The PDK used here is IHP SG13G2 with a modified .lib file: the timing, capacitance and power values were changed, while the .lef, .gds and wire RC files are unchanged. All results below are for the modified .lib, and differ from what the original PDK gives.

## config.mk

```make
export PLATFORM = ihp-sg13g2
export DESIGN_NAME = if_id_inject_reg_flat
export DESIGN_NICKNAME = d
export VERILOG_FILES = /design/src/rtl/if_id_inject_reg_pkg.sv /design/src/rtl/if_id_inject_reg_if.sv /design/src/rtl/if_id_inject_reg_skid.sv /design/src/rtl/if_id_inject_reg.sv /design/src/flat_wrapper.sv
export SDC_FILE = /design/constraint.sdc
export NUM_CORES = 1
export LEC_CHECK = 0
export BUFFER_PORTS_ARGS = -buffer_cell sg13g2_buf_4
export CAP_MARGIN = 20
export CORE_ASPECT_RATIO = 1.1
export CORE_MARGIN = 20
export CORE_UTILIZATION = 46
export CTS_CLUSTER_DIAMETER = 60
export DETAILED_ROUTE_END_ITERATION = 8
export GPL_ROUTABILITY_DRIVEN = 0
export LIB_FILES = /design/modified/sg13g2_stdcell_typ_1p20V_25C.lib
export PLACE_DENSITY = 0.73
export SYNTH_ARGS = -nofsm -noshare
export SYNTH_HDL_FRONTEND = slang
export SYNTH_HIERARCHICAL = 1
export SYNTH_SLANG_ARGS = --single-unit
```

## constraint.sdc

```tcl
create_clock -name clk -period 1.9 [get_ports clk]
set_input_delay 0.38 -clock clk [delete_from_list [all_inputs] [get_ports clk]]
set_output_delay 0.38 -clock clk [all_outputs]
set_load 0.02 [all_outputs]
```

## src/rtl/if_id_inject_reg_pkg.sv

```systemverilog
// Shared IF/ID types: widths, bubble encoding, injector opcodes, pipe state and ID register layout.
package pipe_pkg;
   localparam int INSTR_W = 16;
   localparam int PC_W    = 32;

   localparam logic [INSTR_W-1:0] NOP_INSTR      = 16'h0000;
   localparam logic [INSTR_W-1:0] POP_PC_HIGH_OP = 16'h6089;
   localparam logic [INSTR_W-1:0] POP_PC_LOW_OP  = 16'h6088;
   localparam logic [INSTR_W-1:0] POP_CCR_OP     = 16'hFFFF;

   typedef enum logic [1:0] {PASS, INJECT, HOLD} pipe_state_e;

   typedef struct packed {
      logic [INSTR_W-1:0] instr;
      logic [PC_W-1:0]    pc;
      logic               valid;
      logic               injected;
   } id_reg_t;
endpackage

```

## src/rtl/if_id_inject_reg_if.sv

```systemverilog
// Fetch/injector/hazard inputs and decode-side outputs of the IF/ID register.
interface if_id_inject_reg_if;
   import pipe_pkg::*;

   logic [INSTR_W-1:0] fetch_instr;
   logic [PC_W-1:0]    fetch_pc;
   logic               fetch_valid;
   logic [INSTR_W-1:0] inj_instr;
   logic               inj_stall;
   logic               hazard_stall;
   logic               flush;
   logic [INSTR_W-1:0] id_instr;
   logic [PC_W-1:0]    id_pc;
   logic               id_valid;
   logic               id_injected;
   logic               pc_hold;

   modport master (
      output fetch_instr, fetch_pc, fetch_valid, inj_instr, inj_stall, hazard_stall, flush,
      input  id_instr, id_pc, id_valid, id_injected, pc_hold
   );
   modport slave (
      input  fetch_instr, fetch_pc, fetch_valid, inj_instr, inj_stall, hazard_stall, flush,
      output id_instr, id_pc, id_valid, id_injected, pc_hold
   );
endinterface

```

## src/rtl/if_id_inject_reg_skid.sv

```systemverilog
// One-entry instr+pc skid buffer; a write while full is ignored unless the entry drains the same cycle.
module skid_buf1 import pipe_pkg::*; (
   input  logic               clk,
   input  logic               reset,
   input  logic               clr,
   input  logic               wr,
   input  logic               rd,
   input  logic [INSTR_W-1:0] wr_instr,
   input  logic [PC_W-1:0]    wr_pc,
   output logic [INSTR_W-1:0] rd_instr,
   output logic [PC_W-1:0]    rd_pc,
   output logic               full
);
   always_ff @(posedge clk) begin
      if (reset || clr) begin
         full <= 1'b0;
      end else if (wr && (!full || rd)) begin
         rd_instr <= wr_instr;
         rd_pc    <= wr_pc;
         full     <= 1'b1;
      end else if (rd) begin
         full <= 1'b0;
      end
   end
endmodule

```

## src/rtl/if_id_inject_reg.sv

```systemverilog
// IF/ID register muxing fetch vs injected micro-ops, with a 1-entry skid for the in-flight fetch.
// Optional IF_ID_BUBBLE_CNT_EN adds a saturating bubble/injection cycle counter output.
module if_id_inject_reg import pipe_pkg::*; (
   input  logic               clk,
   input  logic               reset,
   if_id_inject_reg_if.slave  bus
`ifdef IF_ID_BUBBLE_CNT_EN
   , output logic [15:0]      bubble_cnt
`endif
);
   pipe_state_e        state_q, state_d;
   id_reg_t            id_q, id_d;
   logic               skid_wr, skid_rd, skid_clr, skid_full;
   logic [INSTR_W-1:0] skid_instr;
   logic [PC_W-1:0]    skid_pc;

   skid_buf1 u_skid (
      .clk      (clk),
      .reset    (reset),
      .clr      (skid_clr),
      .wr       (skid_wr),
      .rd       (skid_rd),
      .wr_instr (bus.fetch_instr),
      .wr_pc    (bus.fetch_pc),
      .rd_instr (skid_instr),
      .rd_pc    (skid_pc),
      .full     (skid_full)
   );

   always_ff @(posedge clk) begin
      if (reset) begin
         state_q <= PASS;
         id_q    <= '{instr: NOP_INSTR, pc: '0, valid: 1'b0, injected: 1'b0};
      end else begin
         state_q <= state_d;
         id_q    <= id_d;
      end
   end

   always_comb begin
      state_d  = PASS;
      id_d     = id_q;
      skid_wr  = 1'b0;
      skid_rd  = 1'b0;
      skid_clr = 1'b0;
      if (bus.inj_stall) begin
         // injected micro-ops commit even under flush; only the younger fetch is dropped
         state_d     = INJECT;
         id_d.instr    = bus.inj_instr;
         id_d.valid    = 1'b1;
         id_d.injected = 1'b1;
         skid_clr      = bus.flush;
         skid_wr       = bus.fetch_valid & ~bus.flush;
      end else if (bus.flush) begin
         id_d.instr    = NOP_INSTR;
         id_d.valid    = 1'b0;
         id_d.injected = 1'b0;
         skid_clr      = 1'b1;
      end else if (bus.hazard_stall) begin
         state_d = HOLD;
         skid_wr = bus.fetch_valid;
      end else begin
         id_d.injected = 1'b0;
         if (skid_full) begin
            // drain the older entry; a live fetch refills behind it
            id_d.instr = skid_instr;
            id_d.pc    = skid_pc;
            id_d.valid = 1'b1;
            skid_rd    = 1'b1;
            skid_wr    = bus.fetch_valid;
         end else if (bus.fetch_valid) begin
            id_d.instr = bus.fetch_instr;
            id_d.pc    = bus.fetch_pc;
            id_d.valid = 1'b1;
         end else begin
            id_d.instr = NOP_INSTR;
            id_d.valid = 1'b0;
         end
      end
   end

   assign bus.id_instr    = id_q.instr;
   assign bus.id_pc       = id_q.pc;
   assign bus.id_valid    = id_q.valid;
   assign bus.id_injected = id_q.injected;
   assign bus.pc_hold     = ~reset & (bus.inj_stall | bus.hazard_stall | skid_full);

`ifdef IF_ID_BUBBLE_CNT_EN
   always_ff @(posedge clk) begin
      if (reset)
         bubble_cnt <= '0;
      else if ((!id_q.valid || id_q.injected) && bubble_cnt != 16'hFFFF)
         bubble_cnt <= bubble_cnt + 16'd1;
   end
`endif

   a_skid_overflow: assert property (@(posedge clk) disable iff (reset)
      !(skid_wr && skid_full && !skid_rd));
   a_inject_commits: assert property (@(posedge clk) disable iff (reset)
      (state_q == INJECT) |-> (id_q.valid && id_q.injected));
endmodule
```

## src/flat_wrapper.sv

```systemverilog
// flat-port wrapper written by rule: the top's interface ports become plain ports
module if_id_inject_reg_flat import pipe_pkg::*;
  (clk, reset, bus_fetch_instr, bus_fetch_pc, bus_fetch_valid, bus_inj_instr, bus_inj_stall, bus_hazard_stall, bus_flush, bus_id_instr, bus_id_pc, bus_id_valid, bus_id_injected, bus_pc_hold);
  if_id_inject_reg_if bus_i ();
  input  logic clk;
  input  logic reset;
  input wire logic [$bits(bus_i.fetch_instr)-1:0] bus_fetch_instr;
  input wire logic [$bits(bus_i.fetch_pc)-1:0] bus_fetch_pc;
  input wire logic [$bits(bus_i.fetch_valid)-1:0] bus_fetch_valid;
  input wire logic [$bits(bus_i.inj_instr)-1:0] bus_inj_instr;
  input wire logic [$bits(bus_i.inj_stall)-1:0] bus_inj_stall;
  input wire logic [$bits(bus_i.hazard_stall)-1:0] bus_hazard_stall;
  input wire logic [$bits(bus_i.flush)-1:0] bus_flush;
  output wire logic [$bits(bus_i.id_instr)-1:0] bus_id_instr;
  output wire logic [$bits(bus_i.id_pc)-1:0] bus_id_pc;
  output wire logic [$bits(bus_i.id_valid)-1:0] bus_id_valid;
  output wire logic [$bits(bus_i.id_injected)-1:0] bus_id_injected;
  output wire logic [$bits(bus_i.pc_hold)-1:0] bus_pc_hold;
  assign bus_i.fetch_instr = bus_fetch_instr;
  assign bus_i.fetch_pc = bus_fetch_pc;
  assign bus_i.fetch_valid = bus_fetch_valid;
  assign bus_i.inj_instr = bus_inj_instr;
  assign bus_i.inj_stall = bus_inj_stall;
  assign bus_i.hazard_stall = bus_hazard_stall;
  assign bus_i.flush = bus_flush;
  assign bus_id_instr = bus_i.id_instr;
  assign bus_id_pc = bus_i.id_pc;
  assign bus_id_valid = bus_i.id_valid;
  assign bus_id_injected = bus_i.id_injected;
  assign bus_pc_hold = bus_i.pc_hold;
  if_id_inject_reg u_core (.clk(clk), .reset(reset), .bus(bus_i));
endmodule
```

## ihp-sg13g2_excerpts/config.mk

```make
# Excerpt of ihp-sg13g2/config.mk
# A value set with ?= is a default, which the design's own settings replace.
export DONT_USE_CELLS += \
sg13g2_lgcp_1 \
sg13g2_sighold \
sg13g2_slgcp_1 \
sg13g2_dfrbp_2
export IO_PLACER_V ?= Metal2
export IO_PLACER_H ?= Metal3
export MIN_ROUTING_LAYER    ?= Metal2
export MAX_ROUTING_LAYER    ?= Metal5
```

## ihp-sg13g2_excerpts/tech.lef

```lef
# Excerpt of ihp-sg13g2/lef/sg13g2_tech.lef
LAYER Metal2
  TYPE ROUTING ;
  DIRECTION VERTICAL ;
  PITCH 0.48 ;
  WIDTH 0.20 ;
END Metal2
LAYER Metal3
  TYPE ROUTING ;
  DIRECTION HORIZONTAL ;
  PITCH 0.42 ;
  WIDTH 0.20 ;
END Metal3
LAYER Metal4
  TYPE ROUTING ;
  DIRECTION VERTICAL ;
  PITCH 0.48 ;
  WIDTH 0.20 ;
END Metal4
LAYER Metal5
  TYPE ROUTING ;
  DIRECTION HORIZONTAL ;
  PITCH 0.42 ;
  WIDTH 0.20 ;
END Metal5
# Excerpt of ihp-sg13g2/lef/sg13g2_stdcell.lef
SITE CoreSite
  CLASS CORE ;
  SIZE 0.48 BY 3.78 ;
END CoreSite
```

## ihp-sg13g2_excerpts/setRC.tcl

```tcl
# Excerpt of ihp-sg13g2/setRC.tcl
# kohm/um and pF/um, for estimates until the routed wires are extracted.
set_layer_rc -layer Metal2 -resistance 2.53519E-03 -capacitance 1.69121E-04
set_layer_rc -layer Metal3 -resistance 1.54329E-03 -capacitance 1.82832E-04
set_layer_rc -layer Metal4 -resistance 6.31424E-04 -capacitance 1.66454E-04
set_layer_rc -layer Metal5 -resistance 6.84051E-04 -capacitance 8.57431E-05
set_wire_rc -signal -resistance 2.07259E-03 -capacitance 1.73072E-04
set_wire_rc -clock -resistance 2.48603E-03 -capacitance 1.44812E-04
```

## ihp-sg13g2_excerpts/modified/cells.lib

```liberty
/* modified .lib (not the original values) */
/* An excerpt, not the whole library; the values are the modified ones that the flow read. It holds,
   for a selection of cell families, the type with the most instances after synthesis of the first
   run. It also covers part of the worst setup path after synthesis of the first run. Delay tables
   are given for some arcs of that path, cut to the rows and columns near its slews and loads. Of an
   arc's conditions, only those that set its delay on the path are kept. The other tables are
   samples, cut to their first index points. Everything else is left out. */
/* /design/modified/sg13g2_stdcell_typ_1p20V_25C.lib (modified) */
library (sg13g2_stdcell_typ_1p20V_25C) {
  delay_model : table_lookup;
  capacitive_load_unit (1,pf);
  leakage_power_unit : "1pW";
  time_unit : "1ns";
  voltage_unit : "1V";
  input_threshold_pct_fall : 50;
  input_threshold_pct_rise : 50;
  nom_voltage : 1.2;
  output_threshold_pct_fall : 50;
  output_threshold_pct_rise : 50;
  slew_lower_threshold_pct_fall : 20;
  slew_lower_threshold_pct_rise : 20;
  slew_upper_threshold_pct_fall : 80;
  slew_upper_threshold_pct_rise : 80;
  power_lut_template (POWER_7x7ds1) {
    variable_1 : input_transition_time;
    variable_2 : total_output_net_capacitance;
  }
  lu_table_template (TIMING_DELAY_7x7ds1) {
    variable_1 : input_net_transition;
    variable_2 : total_output_net_capacitance;
  }
  power_lut_template (passive_POWER_7x1ds1) {
    variable_1 : input_transition_time;
  }
  cell (sg13g2_a21oi_2) {
    area : 14.5152;
    cell_leakage_power : 96.1573;
    pin (Y) {
      direction : "output";
      function : "!((A1*A2)+B1)";
      max_capacitance : 0.6;
      timing () {
        related_pin : "A1";
        timing_sense : negative_unate;
        timing_type : combinational;
        cell_rise (TIMING_DELAY_7x7ds1) {
          index_1 ("0.0186, 0.0966, 0.174");
          index_2 ("0.001, 0.0468");
          values ( \
            "0.0362858, 0.151742", \
            "0.0572032, 0.179259", \
            "0.0682037, 0.202318" \
          );
        }
      }
      internal_power () {
        related_pin : "B1";
        rise_power (POWER_7x7ds1) {
          index_1 ("0.0186, 0.0966");
          index_2 ("0.001, 0.0468");
          values ( \
            "0.00655888, 0.00806778", \
            "0.0065386, 0.00741512" \
          );
        }
      }
    }
    pin (A1) {
      direction : "input";
      capacitance : 0.00796386;
      rise_capacitance : 0.00788861;
      fall_capacitance : 0.00803911;
    }
    pin (A2) {
      direction : "input";
      capacitance : 0.00832998;
      rise_capacitance : 0.00845476;
      fall_capacitance : 0.0082052;
    }
    pin (B1) {
      direction : "input";
      capacitance : 0.00772695;
      rise_capacitance : 0.00792086;
      fall_capacitance : 0.00753303;
    }
  }
  cell (sg13g2_and2_1) {
    area : 9.072;
    cell_leakage_power : 77.0616;
    pin (X) {
      direction : "output";
      function : "(A*B)";
      max_capacitance : 0.3;
      timing () {
        related_pin : "B";
        timing_sense : positive_unate;
        timing_type : combinational;
        cell_rise (TIMING_DELAY_7x7ds1) {
          index_1 ("0.0186, 0.0966, 0.174");
          index_2 ("0.001, 0.0234, 0.039");
          values ( \
            "0.0531483, 0.10478, 0.137473", \
            "0.0763365, 0.128561, 0.161295", \
            "0.092145, 0.145267, 0.178045" \
          );
        }
      }
    }
    pin (A) {
      direction : "input";
      capacitance : 0.00251713;
      rise_capacitance : 0.00251893;
      fall_capacitance : 0.00251533;
    }
    pin (B) {
      direction : "input";
      capacitance : 0.00251076;
      rise_capacitance : 0.0025636;
      fall_capacitance : 0.00245791;
    }
  }
  cell (sg13g2_buf_1) {
    area : 7.2576;
    cell_leakage_power : 49.6426;
    pin (X) {
      direction : "output";
      function : "A";
      max_capacitance : 0.3;
    }
    pin (A) {
      direction : "input";
      capacitance : 0.00215022;
      rise_capacitance : 0.00217809;
      fall_capacitance : 0.00212235;
    }
  }
  cell (sg13g2_buf_8) {
    area : 23.5872;
    pin (X) {
      direction : "output";
      function : "A";
      max_capacitance : 2.4;
      timing () {
        related_pin : "A";
        timing_sense : positive_unate;
        timing_type : combinational;
        cell_rise (TIMING_DELAY_7x7ds1) {
          index_1 ("0.0966, 0.174, 0.3294");
          index_2 ("0.001, 0.1872, 0.312");
          values ( \
            "0.12834, 0.229742, 0.289636", \
            "0.162038, 0.266131, 0.325896", \
            "0.210766, 0.320973, 0.380254" \
          );
        }
      }
    }
    pin (A) {
      direction : "input";
      capacitance : 0.00813749;
      rise_capacitance : 0.00827341;
      fall_capacitance : 0.00800158;
    }
  }
  cell (sg13g2_dfrbpq_1) {
    area : 48.9888;
    cell_leakage_power : 372.677;
    pin (Q) {
      direction : "output";
      function : "IQ";
      max_capacitance : 0.3;
      timing () {
        related_pin : "CLK";
        timing_sense : non_unate;
        timing_type : rising_edge;
        cell_rise (TIMING_DELAY_7x7ds1) {
          index_1 ("0.0186, 0.0966");
          index_2 ("0.001, 0.0234, 0.039");
          values ( \
            "0.134428, 0.190538, 0.22779", \
            "0.166739, 0.223344, 0.260695" \
          );
        }
      }
    }
    pin (CLK) {
      direction : "input";
      capacitance : 0.0034898;
      rise_capacitance : 0.00374138;
      fall_capacitance : 0.00319628;
      internal_power () {
        rise_power (passive_POWER_7x1ds1) {
          index_1 ("0.0186, 0.0966, 0.174");
          values ( \
            "0.0208785, 0.0201483, 0.0201982" \
          );
        }
      }
    }
    pin (D) {
      direction : "input";
      capacitance : 0.00178872;
      rise_capacitance : 0.00177601;
      fall_capacitance : 0.00180145;
    }
    pin (RESET_B) {
      direction : "input";
      capacitance : 0.00640919;
      rise_capacitance : 0.0064217;
      fall_capacitance : 0.00639876;
    }
    ff (IQ,IQN) {
      clear : "RESET_B'";
      clocked_on : "CLK";
      next_state : "D";
    }
  }
  cell (sg13g2_inv_1) {
    area : 5.4432;
    cell_leakage_power : 25.8313;
    pin (Y) {
      direction : "output";
      function : "!(A)";
      max_capacitance : 0.3;
      timing () {
        related_pin : "A";
        timing_sense : negative_unate;
        timing_type : combinational;
        cell_rise (TIMING_DELAY_7x7ds1) {
          index_1 ("0.0186, 0.0966, 0.174");
          index_2 ("0.001, 0.0234, 0.039");
          values ( \
            "0.0203591, 0.0840479, 0.126856", \
            "0.0394351, 0.126105, 0.170619", \
            "0.0489647, 0.15942, 0.209125" \
          );
        }
      }
    }
    pin (A) {
      direction : "input";
      capacitance : 0.00329757;
      rise_capacitance : 0.00335708;
      fall_capacitance : 0.00323807;
    }
  }
  cell (sg13g2_mux2_1) {
    area : 18.144;
    cell_leakage_power : 182.291;
    pin (X) {
      direction : "output";
      function : "(!S*A0)+(S*A1)";
      max_capacitance : 0.3;
      timing () {
        related_pin : "S";
        timing_sense : negative_unate;
        timing_type : combinational;
        when : "(A0 * !A1)";
        cell_rise (TIMING_DELAY_7x7ds1) {
          index_1 ("0.0186, 0.0966, 0.174");
          index_2 ("0.001, 0.0234, 0.039");
          values ( \
            "0.115562, 0.184804, 0.228487", \
            "0.148863, 0.218209, 0.261906", \
            "0.169573, 0.238893, 0.282511" \
          );
        }
      }
      internal_power () {
        related_pin : "S";
        rise_power (POWER_7x7ds1) {
          index_1 ("0.0186, 0.0966");
          index_2 ("0.001, 0.0234, 0.039");
          values ( \
            "0.00916754, 0.00955194, 0.00957972", \
            "0.00907528, 0.0094402, 0.00949918" \
          );
        }
      }
    }
    pin (A0) {
      direction : "input";
      capacitance : 0.00330885;
      rise_capacitance : 0.00335938;
      fall_capacitance : 0.00325832;
    }
    pin (A1) {
      direction : "input";
      capacitance : 0.00343269;
      rise_capacitance : 0.00348301;
      fall_capacitance : 0.00338236;
    }
    pin (S) {
      direction : "input";
      capacitance : 0.00600987;
      rise_capacitance : 0.00606494;
      fall_capacitance : 0.0059548;
    }
  }
  cell (sg13g2_nand2b_1) {
    area : 9.072;
    pin (Y) {
      direction : "output";
      function : "!(!A_N*B)";
      max_capacitance : 0.3;
      timing () {
        related_pin : "A_N";
        timing_sense : positive_unate;
        timing_type : combinational;
        cell_rise (TIMING_DELAY_7x7ds1) {
          index_1 ("0.0186, 0.0966");
          index_2 ("0.001, 0.0234");
          values ( \
            "0.0505272, 0.114036", \
            "0.0828779, 0.14694" \
          );
        }
      }
    }
    pin (A_N) {
      direction : "input";
      capacitance : 0.00253366;
      rise_capacitance : 0.00256747;
      fall_capacitance : 0.00249985;
    }
    pin (B) {
      direction : "input";
      capacitance : 0.00341867;
      rise_capacitance : 0.00355239;
      fall_capacitance : 0.00328496;
    }
  }
  cell (sg13g2_nand3_1) {
    area : 9.072;
    pin (Y) {
      direction : "output";
      function : "!(A*B*C)";
      max_capacitance : 0.3;
      timing () {
        related_pin : "B";
        timing_sense : negative_unate;
        timing_type : combinational;
        cell_fall (TIMING_DELAY_7x7ds1) {
          index_1 ("0.0186, 0.0966, 0.174");
          index_2 ("0.001, 0.0234");
          values ( \
            "0.0517154, 0.182984", \
            "0.0769219, 0.216373", \
            "0.0935438, 0.246973" \
          );
        }
      }
    }
    pin (A) {
      direction : "input";
      capacitance : 0.00325414;
      rise_capacitance : 0.00329479;
      fall_capacitance : 0.00321349;
    }
    pin (B) {
      direction : "input";
      capacitance : 0.00340072;
      rise_capacitance : 0.00351985;
      fall_capacitance : 0.0032816;
    }
    pin (C) {
      direction : "input";
      capacitance : 0.00336646;
      rise_capacitance : 0.00350328;
      fall_capacitance : 0.00322964;
    }
  }
  cell (sg13g2_nand3b_1) {
    area : 12.7008;
    cell_leakage_power : 80.7144;
    pin (Y) {
      direction : "output";
      function : "!(!A_N*B*C)";
      max_capacitance : 0.3;
    }
    pin (A_N) {
      direction : "input";
      capacitance : 0.00251149;
      rise_capacitance : 0.00254535;
      fall_capacitance : 0.00247763;
    }
    pin (B) {
      direction : "input";
      capacitance : 0.00335959;
      rise_capacitance : 0.00347903;
      fall_capacitance : 0.00324014;
    }
    pin (C) {
      direction : "input";
      capacitance : 0.00337852;
      rise_capacitance : 0.0035156;
      fall_capacitance : 0.00324144;
    }
  }
  cell (sg13g2_nor3_1) {
    area : 9.072;
    cell_leakage_power : 58.9521;
    pin (Y) {
      direction : "output";
      function : "!(A+B+C)";
      max_capacitance : 0.3;
    }
    pin (A) {
      direction : "input";
      capacitance : 0.00301098;
      rise_capacitance : 0.00297013;
      fall_capacitance : 0.00305182;
    }
    pin (B) {
      direction : "input";
      capacitance : 0.00302226;
      rise_capacitance : 0.00301265;
      fall_capacitance : 0.00303188;
    }
    pin (C) {
      direction : "input";
      capacitance : 0.00289876;
      rise_capacitance : 0.00297618;
      fall_capacitance : 0.00282134;
    }
  }
  cell (sg13g2_nor3_2) {
    area : 16.3296;
    pin (Y) {
      direction : "output";
      function : "!(A+B+C)";
      max_capacitance : 0.6;
      timing () {
        related_pin : "A";
        timing_sense : negative_unate;
        timing_type : combinational;
        cell_rise (TIMING_DELAY_7x7ds1) {
          index_1 ("0.0186, 0.0966");
          index_2 ("0.001, 0.0468, 0.078");
          values ( \
            "0.0795953, 0.312945, 0.469485", \
            "0.108175, 0.344133, 0.50124" \
          );
        }
      }
    }
    pin (A) {
      direction : "input";
      capacitance : 0.00575969;
      rise_capacitance : 0.00569391;
      fall_capacitance : 0.00582547;
    }
    pin (B) {
      direction : "input";
      capacitance : 0.0057518;
      rise_capacitance : 0.00575015;
      fall_capacitance : 0.00575344;
    }
    pin (C) {
      direction : "input";
      capacitance : 0.00557185;
      rise_capacitance : 0.00574315;
      fall_capacitance : 0.00540054;
    }
  }
  cell (sg13g2_o21ai_1) {
    area : 9.072;
    cell_leakage_power : 73.4512;
    pin (Y) {
      direction : "output";
      function : "!((A1+A2)*B1)";
      max_capacitance : 0.3;
      timing () {
        related_pin : "A1";
        timing_sense : negative_unate;
        timing_type : combinational;
        cell_rise (TIMING_DELAY_7x7ds1) {
          index_1 ("0.0186, 0.0966, 0.174");
          index_2 ("0.001, 0.0234, 0.039");
          values ( \
            "0.051468, 0.172193, 0.254858", \
            "0.0734182, 0.197145, 0.280027", \
            "0.0876907, 0.218499, 0.301685" \
          );
        }
      }
    }
    pin (A1) {
      direction : "input";
      capacitance : 0.00401214;
      rise_capacitance : 0.00412237;
      fall_capacitance : 0.00390191;
    }
    pin (A2) {
      direction : "input";
      capacitance : 0.00397531;
      rise_capacitance : 0.00419777;
      fall_capacitance : 0.00375286;
    }
    pin (B1) {
      direction : "input";
      capacitance : 0.00381946;
      rise_capacitance : 0.00392655;
      fall_capacitance : 0.00371237;
    }
  }
  cell (sg13g2_or4_1) {
    area : 14.5152;
    cell_leakage_power : 85.6352;
    pin (X) {
      direction : "output";
      function : "(A+B+C+D)";
      max_capacitance : 0.3;
      timing () {
        related_pin : "A";
        timing_sense : positive_unate;
        timing_type : combinational;
        cell_rise (TIMING_DELAY_7x7ds1) {
          index_1 ("0.0186, 0.0966");
          index_2 ("0.001, 0.0234, 0.039");
          values ( \
            "0.0506625, 0.102893, 0.136032", \
            "0.0829725, 0.135089, 0.168238" \
          );
        }
      }
    }
    pin (A) {
      direction : "input";
      capacitance : 0.00258785;
      rise_capacitance : 0.00260102;
      fall_capacitance : 0.00257468;
    }
    pin (B) {
      direction : "input";
      capacitance : 0.00249715;
      rise_capacitance : 0.00253225;
      fall_capacitance : 0.00246206;
    }
    pin (C) {
      direction : "input";
      capacitance : 0.00246439;
      rise_capacitance : 0.00251537;
      fall_capacitance : 0.00241342;
    }
    pin (D) {
      direction : "input";
      capacitance : 0.00238229;
      rise_capacitance : 0.00248657;
      fall_capacitance : 0.00227801;
    }
  }
  cell (sg13g2_tiehi) {
    area : 7.2576;
    cell_leakage_power : 24.9684;
    pin (L_HI) {
      direction : "output";
      function : "1";
    }
  }
}
```

(results with the modified .lib)
### After elaboration in Yosys (flattened, before gate mapping)

Index checks and enable logic that the tools add are counted.
W data, S select, Z words.

| storage, ports and cells | value |
|---|---|
| register bits after elaboration | 99 |
| input port bits | 70 |
| output and inout port bits | 51 |
| word-level logic and storage cells | 46 |

| operators by class | value |
|---|---|
| equality and inequality tests | 1 |
| muxes and demuxes | 21 |
| bitwise operators | 9 |
| reductions and logical operators | 8 |

Operator list:

| cell | count |
|---|---|
| $mux W50 | 1 |
| $mux W49 | 1 |
| $mux W16 | 3 |
| $mux W32 | 1 |
| $mux W1 | 13 |
| $not A1 Y1 | 5 |
| $mux W2 | 2 |
| $reduce_and A4 Y1 | 1 |
| $reduce_bool A2 Y1 | 2 |
| $ne A3 B2 Y1 const B | 1 |
| $and A1 B1 Y1 | 2 |
| $logic_or A1 B1 Y1 | 2 |
| $or A1 B1 Y1 | 2 |
| $reduce_and A2 Y1 | 1 |
| $logic_and A1 B1 Y1 | 1 |
| $logic_not A1 Y1 | 1 |

### Logic depth before layout (Yosys ltp)

Gate-level depths: netlist of the first run.

| logic depth | value |
|---|---|
| word-level depth | 7 |
| depth in mapped cells | 9 |
| mapped depth without buffers | 5 |

### By module

Netlist of the first run, hierarchy kept.

Modules (own cells, without submodules):

| module | times used | cells each | area an instance (um2) | seq. area each (um2) |
|---|---|---|---|---|
| if_id_inject_reg | 1 | 328 | 5,807.3 | 2,449.4 |
| skid_buf1 | 1 | 108 | 3,402.0 | 2,400.5 |

### Worst setup path before layout of the first run

No wires, ideal clock.

| timing | value |
|---|---|
| path kind | input -> register |
| start | in bus_inj_stall |
| end | reg u_core.u_skid.rd_instr[0] |
| library setup time | 102 ps |
| data arrival time | 1,754 ps |
| required time | 1,798 ps |
| slack | 45 ps |
| stages on the path | 9 |
| path through | buf_8 > nor3_2 > buf_8 > and2_1 > nand2b_1 > nand3_1 > buf_4 > buf_8 > mux2_1 |

| between the ends | value |
|---|---|
| longest elaborated chain between the ends | 4 |
| elaborated cells on any way between the ends | 8 |
| those cells by class | 3 x mux; 1 x bitwise; 4 x reduce/logical |

RTL lines:

| what | RTL line | RTL |
|---|---|---|
| start: declaration | flat_wrapper.sv:11 | `input wire logic [$bits(bus_i.inj_stall)-1:0] bus_inj_stall;` |
| $mux W1 | if_id_inject_reg.sv:46 | `if (bus.inj_stall) begin` |
| via u_core.skid_rd | if_id_inject_reg.sv:13 | `logic skid_wr, skid_rd, skid_clr, skid_full;` |
| $logic_or A1 B1 Y1 | if_id_inject_reg_skid.sv:17 | `end else if (wr && (!full \|\| rd)) begin` |
| $logic_and A1 B1 Y1 | if_id_inject_reg_skid.sv:17 |  |
| $reduce_and A2 Y1 (no source line) | n/a |  |
| end signal: assignment | if_id_inject_reg_skid.sv:18 | `rd_instr <= wr_instr;` |
| end: declaration | if_id_inject_reg_skid.sv:10 | `output logic [INSTR_W-1:0] rd_instr,` |

The timed path passes the listed nets, and every way through them passes these cells.
A chain may end at the register's enable or synchronous reset.

### Worst setup path after layout of the first run

| timing | value |
|---|---|
| start | reg u_core.u_skid.full |
| end | reg u_core.id_q (netlist bit u_core/bus.id_pc[5]) |

| between the ends | value |
|---|---|
| longest elaborated chain between the ends | 2 |
| elaborated cells on any way between the ends | 3 |
| those cells by class | 1 x mux; 2 x reduce/logical |

RTL lines:

| what | RTL line | RTL |
|---|---|---|
| start: declaration | if_id_inject_reg_skid.sv:12 | `output logic full` |
| start signal: assignment | if_id_inject_reg_skid.sv:16 | `full <= 1'b0;` |
| start signal: assignment | if_id_inject_reg_skid.sv:20 | `full <= 1'b1;` |
| start signal: assignment | if_id_inject_reg_skid.sv:22 | `full <= 1'b0;` |
| $reduce_bool A2 Y1 (no source line) | n/a |  |
| $reduce_and A4 Y1 (no source line) | n/a |  |
| end signal: assignment | if_id_inject_reg.sv:33 | `id_q <= '{instr: NOP_INSTR, pc: '0, valid: 1'b0, injected: 1'b0};` |
| end signal: assignment | if_id_inject_reg.sv:36 | `id_q <= id_d;` |
| end: declaration | if_id_inject_reg.sv:12 | `id_reg_t id_q, id_d;` |

Several ways; a longest one is shown, not always the timed one.

### Cells and area after synthesis of the first run, for the excerpt's cell types

Instances and area:

| library cell | count | total area (um2) |
|---|---|---|
| dfrbpq_1 | 99 | 4,849.9 |
| mux2_1 | 80 | 1,451.5 |
| nor3_1 | 37 | 335.7 |
| nor3_2 | 30 | 489.9 |
| a21oi_2 | 29 | 420.9 |
| buf_1 | 20 | 145.2 |
| nand3b_1 | 16 | 203.2 |
| o21ai_1 | 16 | 145.2 |
| buf_8 | 6 | 141.5 |
| and2_1 | 2 | 18.1 |
| nand2b_1 | 2 | 18.1 |
| tiehi | 2 | 14.5 |
| or4_1 | 1 | 14.5 |
| nand3_1 | 1 | 9.1 |
| inv_1 | 1 | 5.4 |
| types not in the excerpt (12) | 94 | 946.5 |
| all cells | 436 | 9,209.3 |

### Worst setup path after synthesis of the first run, arc by arc

No wires, ideal clock.

| launch | value |
|---|---|
| path kind | input -> register |
| arrival at the input port | 0.3800 ns |

Arcs:

| library cell | pins | edge in and out | input slew (ns) | fanout | output load (pF) | cell delay (ns) | arrival at the output (ns) |
|---|---|---|---|---|---|---|---|
| buf_8 | A -> X | fall -> fall | 0.0000 | 10 | 0.0292 | 0.0878 | 0.4678 |
| nor3_2 | A -> Y | fall -> rise | 0.0354 | 7 | 0.0411 | 0.2907 | 0.7585 |
| buf_8 | A -> X | rise -> rise | 0.3274 | 10 | 0.0736 | 0.2530 | 1.0115 |
| and2_1 | B -> X | rise -> rise | 0.0830 | 1 | 0.0026 | 0.0760 | 1.0874 |
| nand2b_1 | A_N -> Y | rise -> rise | 0.0233 | 2 | 0.0071 | 0.0697 | 1.1572 |
| nand3_1 | B -> Y | rise -> fall | 0.0425 | 3 | 0.0083 | 0.1028 | 1.2600 |
| buf_4 | A -> X | fall -> fall | 0.1046 | 10 | 0.0636 | 0.2009 | 1.4609 |
| buf_8 | A -> X | fall -> fall | 0.0871 | 10 | 0.0596 | 0.1597 | 1.6206 |
| mux2_1 | S -> X | fall -> rise | 0.0541 | 1 | 0.0018 | 0.1331 | 1.7537 |

| at the end point | value |
|---|---|
| data arrival time | 1.7537 ns |
| required time | 1.7983 ns |
| slack | 0.0446 ns |

(results with the modified .lib)
==> results.yml, run 1 <==
run_status:
  status: "finished with violations"
  violations: "max-fanout violations"
cells_and_area:
  areaGrowthSynthToFinish_pct: 36.6
  final_core_utilization_pct: 65.2
  fin_area_um2: 12600
  multiInputGateArea_um2: 3870
  num_antenna_cells: 0
  fillers: 905
  nets: 760
  seqCellArea_um2: 4850
  drive_above_1_share_pct: 31.2
drt:
  antenna_left: 0
  via_per_inst: 5.60
  wl_metal4_um: 369
  drt_wl_total_um: 18200
  via_count: 3928
  drt_iter0_markers: 186
  avgRoutedWirePerCell_um: 25.9
  routed.top_layer: "Metal4"
  dr.pass1.iters: 4
  wl_metal2_um: 9910
  drc: 0
  routed-wl-metal3_um: 7890
setup_path:
  cp-start-kind: "register"
  path_common_cell: "buf_1"
  crit_path_end_kind: "register"
  cp.arrival_ps: 1820
  path_cells: "buf_1 -> buf_1 -> mux2_1 -> nor3_1 -> nor3_2"
  cp_slowest_cell: "buf_1"
  critPathMaxFanout: 8
  cpPeakStageDelay_ps: 430
  worstPathRequired_ps: 2210
  crit_type: "register to register"
timing:
  rsz0062_at_grt: "no"
  fin_crit_ps: 1510
  slew_headroom_pct: 82.4
  final-setup-viol-count: 0
  fin_skew_ps: 8.97
  fmax_mhz: 662
  finalSetupTns_ps: 0
  worst_pin_slew_ps: 440
  fanout_violations: 1
  fin_crit_sh_pct: 79.5
  hold_viol: 0
  slew_violations: 0
global_route:
  grt_antenna_before_repair: 0
  grt_usage_pct: 7.61
  grt-ovfl-total: 0
  grt_first_pass_wirelength_um: 28500
  grt_pass1_vias: 4262
  grt_max_degree: 17
clock_tree:
  cts_made_buffers: 17
  clkLatencyLatePin_ps: 420
  cts-root-buf: "buf_8"
  clkSinkCount: 99
  cts_tree: "done"
  ctsResizeCount: 0
  cts_setup_buffers: 0
  cts_hold_buffers: 0
  htreeDepth: 4
  cts_buffer_depth: 2
  clkTransAtPathRegs_ps: 50
place:
  post-dp-hpwl_um: 14800
  io_buffers: 120
  post_dp_cell_area_um2: 11600
synthesis:
  synthCells: 436
  ys_seq_elements: 99
  syn_avg_cell_area_um2: 21.1
  synth_top_cell_area_share_pct: 52.7
  ys.warnings.count: 5
  ys_types: 27
  synth_area_leaders: "dfrbpq_1, mux2_1, nor3_2, a21oi_2, nor3_1"
  yosysTopAreaCell: "dfrbpq_1"
  ys_seq_area_share_pct: 52.7
  netlist_area_um2: 9210
  synth_ff_type: "dfrbpq_1"
die:
  nWellTaps: 0
  num_rows: 38
  die_h_um: 188
  io_pins: 121
  die_width_um: 175
  start_util_pct: 47.7
  core_area_um2: 19300
  dieArea_um2: 33000
power:
  cellLeakagePower_uw: 0.250
  power.density_nw_per_um2: 785
  ir_worst_vdd_v: 0.00706
  p_total_uw: 9880
worst_hold_path:
  min_path_type: "primary input to register"
flow_run:
  cap_violations: 0
==> per-stage QoR <==
step	setup slack, ps	instances	hold WS (ps)
5_1_grt	272	701	137
3_5_place_dp	271	671	260
4_1_cts	396	701	150
3_3_place_gp	318	671	258
2_1_floorplan	44.6	533	274
6_report	390	701	173
==> critical path: cells and delay by family (launching register included) <==
kind,cells,cell delay [ps]
buf+inv,2,720
mux,1,240
flops,1,210
simple gates,2,240
==> power by group <==
part	switching, uW	internal [uW]
combinational	253	415
clock	685	2420
sequential	109	6000
total	1050	8830
==> synth_stat cells (all sizes together) (5+ instances only) <==
cell	instances
dfrbpq	99
mux2	80
nor3	67
buf	43
a21oi	33
nor2b	17
a21o	16
a22oi	16
nand2	16
nand3b	16
o21ai	16
nor2	5
==> per-layer routing <==
metal / track usage (%) / up-vias
Metal3: 11.8 / 72
Metal1: - / 2059
Metal4: 0.0407 / 0
Metal2: 19.6 / 1797
Metal5: 0 / -
==> cell families (layout without fill, tap and decap cells) <==
kind of cell,Yosys count,after routing,synth area share [%]
other,2,99,0.158
buffers and inverters,44,212,5.20
AOI/OAI and AO/OA,82,82,10.8
and+or+nand+nor,129,129,15.4
muxes,80,80,15.8
DFF,99,99,52.7
==> cell usage in the layout (no fill, tap or decap), drive strengths merged, types with 16 or more instances in the layout <==
cell type	synthesis	layout
a21o	16	16
a21oi	33	33
a22oi	16	16
buf	43	211
dfrbpq	99	99
mux2	80	80
nand2	16	16
nand3b	16	16
nor2b	17	17
nor3	67	67
o21ai	16	16
tiehi	2	99
==> final cells by class <==
cell class	count	area share [%]
multi-input cells	291	30.7
clock buffers	30	7.45
repair buffers	181	17.5
flip-flops and latches	99	38.5
tie cells	99	5.71
inverters	1	0.0433
==> flip-flops by register name (all words and copies together) (netlist names) <==
register and cells:
u_core/u_skid/full 1, u_core/u_skid/rd_pc 32, u_core/bus.id_injected 1, u_core/bus.id_instr 16
u_core/bus.id_valid 1, u_core/bus.id_pc 32, u_core/u_skid/rd_instr 16
==> path summary, 6_finish.rpt <==
check | from | to | slack [ps] | cells past startpoint
worst max-delay path | u_core/u_skid/full | u_core/bus.id_pc[5] | 390 | 5
worst min-delay path | bus_fetch_instr[6] | u_core/u_skid/rd_instr[6] | 170 | 2
worst max register to register | u_core/u_skid/full | u_core/bus.id_pc[5] | 390 | 5
worst min register to register | u_core/bus.id_pc[13] | u_core/bus.id_pc[13] | 270 | 2
Note: power is estimated with default switching activity, not from simulation.
==> inputs of run 2 (changes only) <==
- clock period: 1.9 -> 1.2 ns (I/O delays scaled with it)
(results with the modified .lib)
==> results.yml, run 2 (synthesis gave the netlist of run 1 again) <==
setup_path:
  cp-start-kind: "register"
  crit_path_end_kind: "output port"
  reg2reg_slack_ps: 70
  critPathMaxFanout: 8
  crit_type: "register to output port"
  cp_slowest_cell: "dfrbpq_2"
  cpPeakStageDelay_ps: 190
  worstPathRequired_ps: 960
  cp.arrival_ps: 930
  path_cells: "nor3_2 -> nor2_2 -> buf_4"
worst_hold_path:
  min_path_type: "primary input to register"
drt:
  wl_metal4_um: 259
  avgRoutedWirePerCell_um: 26.5
  wl_metal2_um: 11000
  routed-wl-metal3_um: 7810
  via_count: 3844
  via_per_inst: 5.35
  drt_wl_total_um: 19000
  antenna_left: 0
  dr.pass1.iters: 4
  routed.top_layer: "Metal4"
  drc: 0
  drt_iter0_markers: 147
timing:
  fin_crit_sh_pct: 97.3
  rsz0062_at_grt: "yes"
  worst_pin_slew_ps: 357
  fin_crit_ps: 1170
  fin_hold_ws_ps: 38.6
  fin_skew_ps: 5.02
  hold_viol: 0
  slew_violations: 0
  fmax_mhz: 856
  fanout_violations: 1
  finalSetupTns_ps: 0
  final-setup-viol-count: 0
  slew_headroom_pct: 85.8
cells_and_area:
  most-common-layout-cells: "buf_4, tiehi, dfrbpq_1"
  fin_area_um2: 13100
  layout.cells.non_filler: 718
  num_antenna_cells: 0
  nets: 777
  multiInputGateArea_um2: 3880
  areaGrowthSynthToFinish_pct: 42.3
  fillers: 884
  seqCellArea_um2: 4850
  drive_above_1_share_pct: 35.4
  final_common_cell: "buf_4"
die:
  nWellTaps: 0
  core_area_um2: 19300
  io_pins: 121
  dieArea_um2: 33000
  die_h_um: 188
  start_util_pct: 47.7
  num_rows: 38
  die_width_um: 175
place:
  place_inst: 687
  io_buffers: 120
  post-dp-hpwl_um: 15300
  post_dp_cell_area_um2: 12100
run_status:
  status: "finished with violations"
  violations: "max-fanout violations"
clock_tree:
  clkTransAtPathRegs_ps: 40
  clkSinkCount: 99
  cts_made_buffers: 17
  htreeDepth: 4
  cts_tree: "done"
  clkLatencyLatePin_ps: 420
  cts_buffer_depth: 2
  cts-root-buf: "buf_8"
global_route:
  grt_first_pass_wirelength_um: 29400
  grt_pass1_vias: 4261
  grt_antenna_before_repair: 0
  grt-ovfl-total: 0
  grt_usage_pct: 7.80
  grt_max_degree: 17
power:
  ir_worst_vdd_v: 0.0178
  power.density_nw_per_um2: 1200
  p_total_uw: 15800
  cellLeakagePower_uw: 0.242
flow_run:
  cap_violations: 0
run 2: final cells by class:
| cell class | instances | area share [%] |
|---|---|---|
| tie | 99 | 5.48 |
| timing repair buffer | 198 | 20.7 |
| sequential | 99 | 37.0 |
| multi-input combinational | 291 | 29.6 |
| inverter | 1 | 0.0415 |
| clock buffer | 30 | 7.16 |
run 2: critical path, delay by kind of cell, from the launching register on:
kind / cells / cell delay (ps)
buffers and inverters: 1 / 130
DFF: 1 / 190
and+or+nand+nor: 2 / 200
run 2: final timing paths:
| path | start | end | depth (start not counted) |
|---|---|---|---|
| setup reg to reg | u_core/u_skid/full | u_core/bus.id_pc[16] | 5 |
| setup / recovery | u_core/u_skid/full | bus_pc_hold | 3 |
| hold reg to reg | u_core/bus.id_pc[24] | u_core/bus.id_pc[24] | 2 |
| hold / removal | bus_fetch_pc[28] | u_core/u_skid/rd_pc[28] | 2 |
run 2: metrics by stage:
step / utilization [%] / worst slack (ps)
final: 67.9 / 31.8
after global routing: 67.9 / -35.6
after CTS: 67.9 / 2.50
after detailed placement: 62.9 / -176
after global placement: 62.9 / -104
after floorplan: - / -469
run 2: power by group:
part | internal (uW) | switching, uW | total [uW]
combinational | 746 | 421 | 1170
clock | 3820 | 1090 | 4910
sequential | 9510 | 172 | 9680
run 2: timing repair:
action,CTS,global route
pin swaps,1,0
hold buffers,0,0
setup endpoints to repair,6,10
gates resized for setup,3,1
setup buffers,2,0
run 2: per-layer routing:
layer   vias up  GRT usage, %
Metal4        0        0.0814
Metal5        -             0
Metal3       38          11.7
Metal2     1707          20.5
Metal1     2099             -
==> inputs of run 3 (changes only) <==
- MAX_ROUTING_LAYER: not set -> Metal4
- PLACE_DENSITY: 0.73 -> 0.7
- clock period: 1.2 -> 1.5 ns (I/O delays scaled with it)
(results with the modified .lib)
==> results.yml, run 3 (synthesis gave the netlist of run 1 again) <==
run_status:
  status: "finished with violations"
  violations: "max-fanout violations"
clock_tree:
  cts-root-buf: "buf_8"
  htreeDepth: 4
  cts_buffer_depth: 2
  clkLatencyLatePin_ps: 420
  ctsResizeCount: 0
  cts_tree: "done"
  cts_made_buffers: 17
  cts_hold_buffers: 0
  clkSinkCount: 99
  cts_setup_buffers: 0
  clkTransAtPathRegs_ps: 40
cells_and_area:
  num_antenna_cells: 0
  fillers: 917
  nets: 765
  final_core_utilization_pct: 66.3
  most-common-layout-cells: "buf_4, dfrbpq_1, tiehi"
  drive_above_1_share_pct: 33.0
  layout.cells.non_filler: 706
  areaGrowthSynthToFinish_pct: 39.0
  fin_area_um2: 12800
  final_common_cell: "buf_4"
power:
  switchingPower_uw: 1340
  cellLeakagePower_uw: 0.245
  switching_share_pct: 10.6
  p_int_uw: 11200
  power_frac_seq_pct: 61.7
  ir_worst_vdd_v: 0.00715
  power.density_nw_per_um2: 981
  combPwrFrac_pct: 7.0
  power.share.clock_pct: 31.3
drt:
  dr.pass1.iters: 4
  drt_wl_total_um: 18800
  drt_iter0_markers: 155
  avgRoutedWirePerCell_um: 26.6
  via_per_inst: 5.46
  via_count: 3852
  antenna_left: 0
  drc: 0
timing:
  slew_headroom_pct: 85.6
  final-setup-viol-count: 0
  fmax_mhz: 773
  fin_hold_ws_ps: 96.9
  rsz0062_at_grt: "no"
  hold_viol: 0
  fanout_violations: 1
  fin_crit_sh_pct: 86.2
  slew_violations: 0
  worst_pin_slew_ps: 360
  fin_skew_ps: 6.14
  fin_crit_ps: 1290
global_route:
  grt-ovfl-total: 0
  grt_antenna_before_repair: 0
  grt_usage_pct: 11.0
  grt_pass1_vias: 4264
  grt_first_pass_wirelength_um: 29800
  grt_max_degree: 17
setup_path:
  worstPathRequired_ps: 1200
  crit_type: "register to output port"
  path_cells: "nor3_1 -> nor2_1 -> buf_4"
  cp.arrival_ps: 990
  crit_buf_inv: 1
  crit_family: "simple AND/OR/NAND/NOR gates"
  critPathMaxFanout: 4
  cp-start-kind: "register"
  cpPeakStageDelay_ps: 190
  cp_slowest_cell: "dfrbpq_1"
  crit_path_end_kind: "output port"
place:
  post_dp_cell_area_um2: 11900
  place_inst: 676
  io_buffers: 120
  post-dp-hpwl_um: 15200
die:
  nWellTaps: 0
  io_pins: 121
  dieArea_um2: 33000
  core_area_um2: 19300
  die_h_um: 188
  start_util_pct: 47.7
  num_rows: 38
  die_width_um: 175
worst_hold_path:
  min_path_type: "primary input to register"
flow_run:
  cap_violations: 0
==> run 3: changes by cell type in the layout (fill, tap and decap cells not counted), sizes merged <==
cell and change:
buf -12
==> run 3: worst reg2reg max path, stage by stage (launching register included) <==
cell and delay, ps:
dfrbpq_1 190, buf_1 190, nor2_2 220, buf_8 200
buf_1 160, nor3_1 90, nor3_2 90
==> run 3: final timing paths <==
kind,depth (start not counted),start,slack (ps),end
max,3,u_core/u_skid/full,210,bus_pc_hold
min reg2reg,2,u_core/bus.id_pc[5],270,u_core/bus.id_pc[5]
max reg2reg,6,u_core/u_skid/full,240,u_core/bus.id_pc[15]
min,2,bus_fetch_instr[11],100,u_core/u_skid/rd_instr[11]
==> run 3: area by class of cell <==
class                      count  area (um^2)  area share, %
multi-input combinational    291         3870           30.2
clock buffer                  30          938           7.33
inverter                       1         5.44         0.0425
tie                           99          719           5.61
timing repair buffer         186         2420           18.9
sequential                    99         4850           37.9
==> run 3: power by group through the flow <==
stage / sequential, uW / clock, uW / combinational (uW)
after global routing: 7770 / 4090 / 943
after global placement: 7820 / 0 / 860
after CTS: 7750 / 3980 / 882
after floorplan: 7820 / 0 / 503
final: 7740 / 3930 / 879
after detailed placement: 7840 / 0 / 875
==> run 3: routing by layer <==
metal / share of wire, % / wire [um] / GRT usage (%)
Metal2: 57 / 10700 / 20.9
Metal3: 42 / 7860 / 11.9
Metal4: 1.5 / 287 / 0.0814
Metal5: 0 / 0 / -
==> run 3: stage by stage <==
step / setup slack [ps] / TNS (ps) / total power [uW]
2_1_floorplan: -229 / -9380 / 8320
3_3_place_gp: 107 / 0 / 8680
6_report: 206 / 0 / 12600
3_5_place_dp: 46.2 / 0 / 8710
4_1_cts: 170 / 0 / 12600
5_1_grt: 116 / 0 / 12800
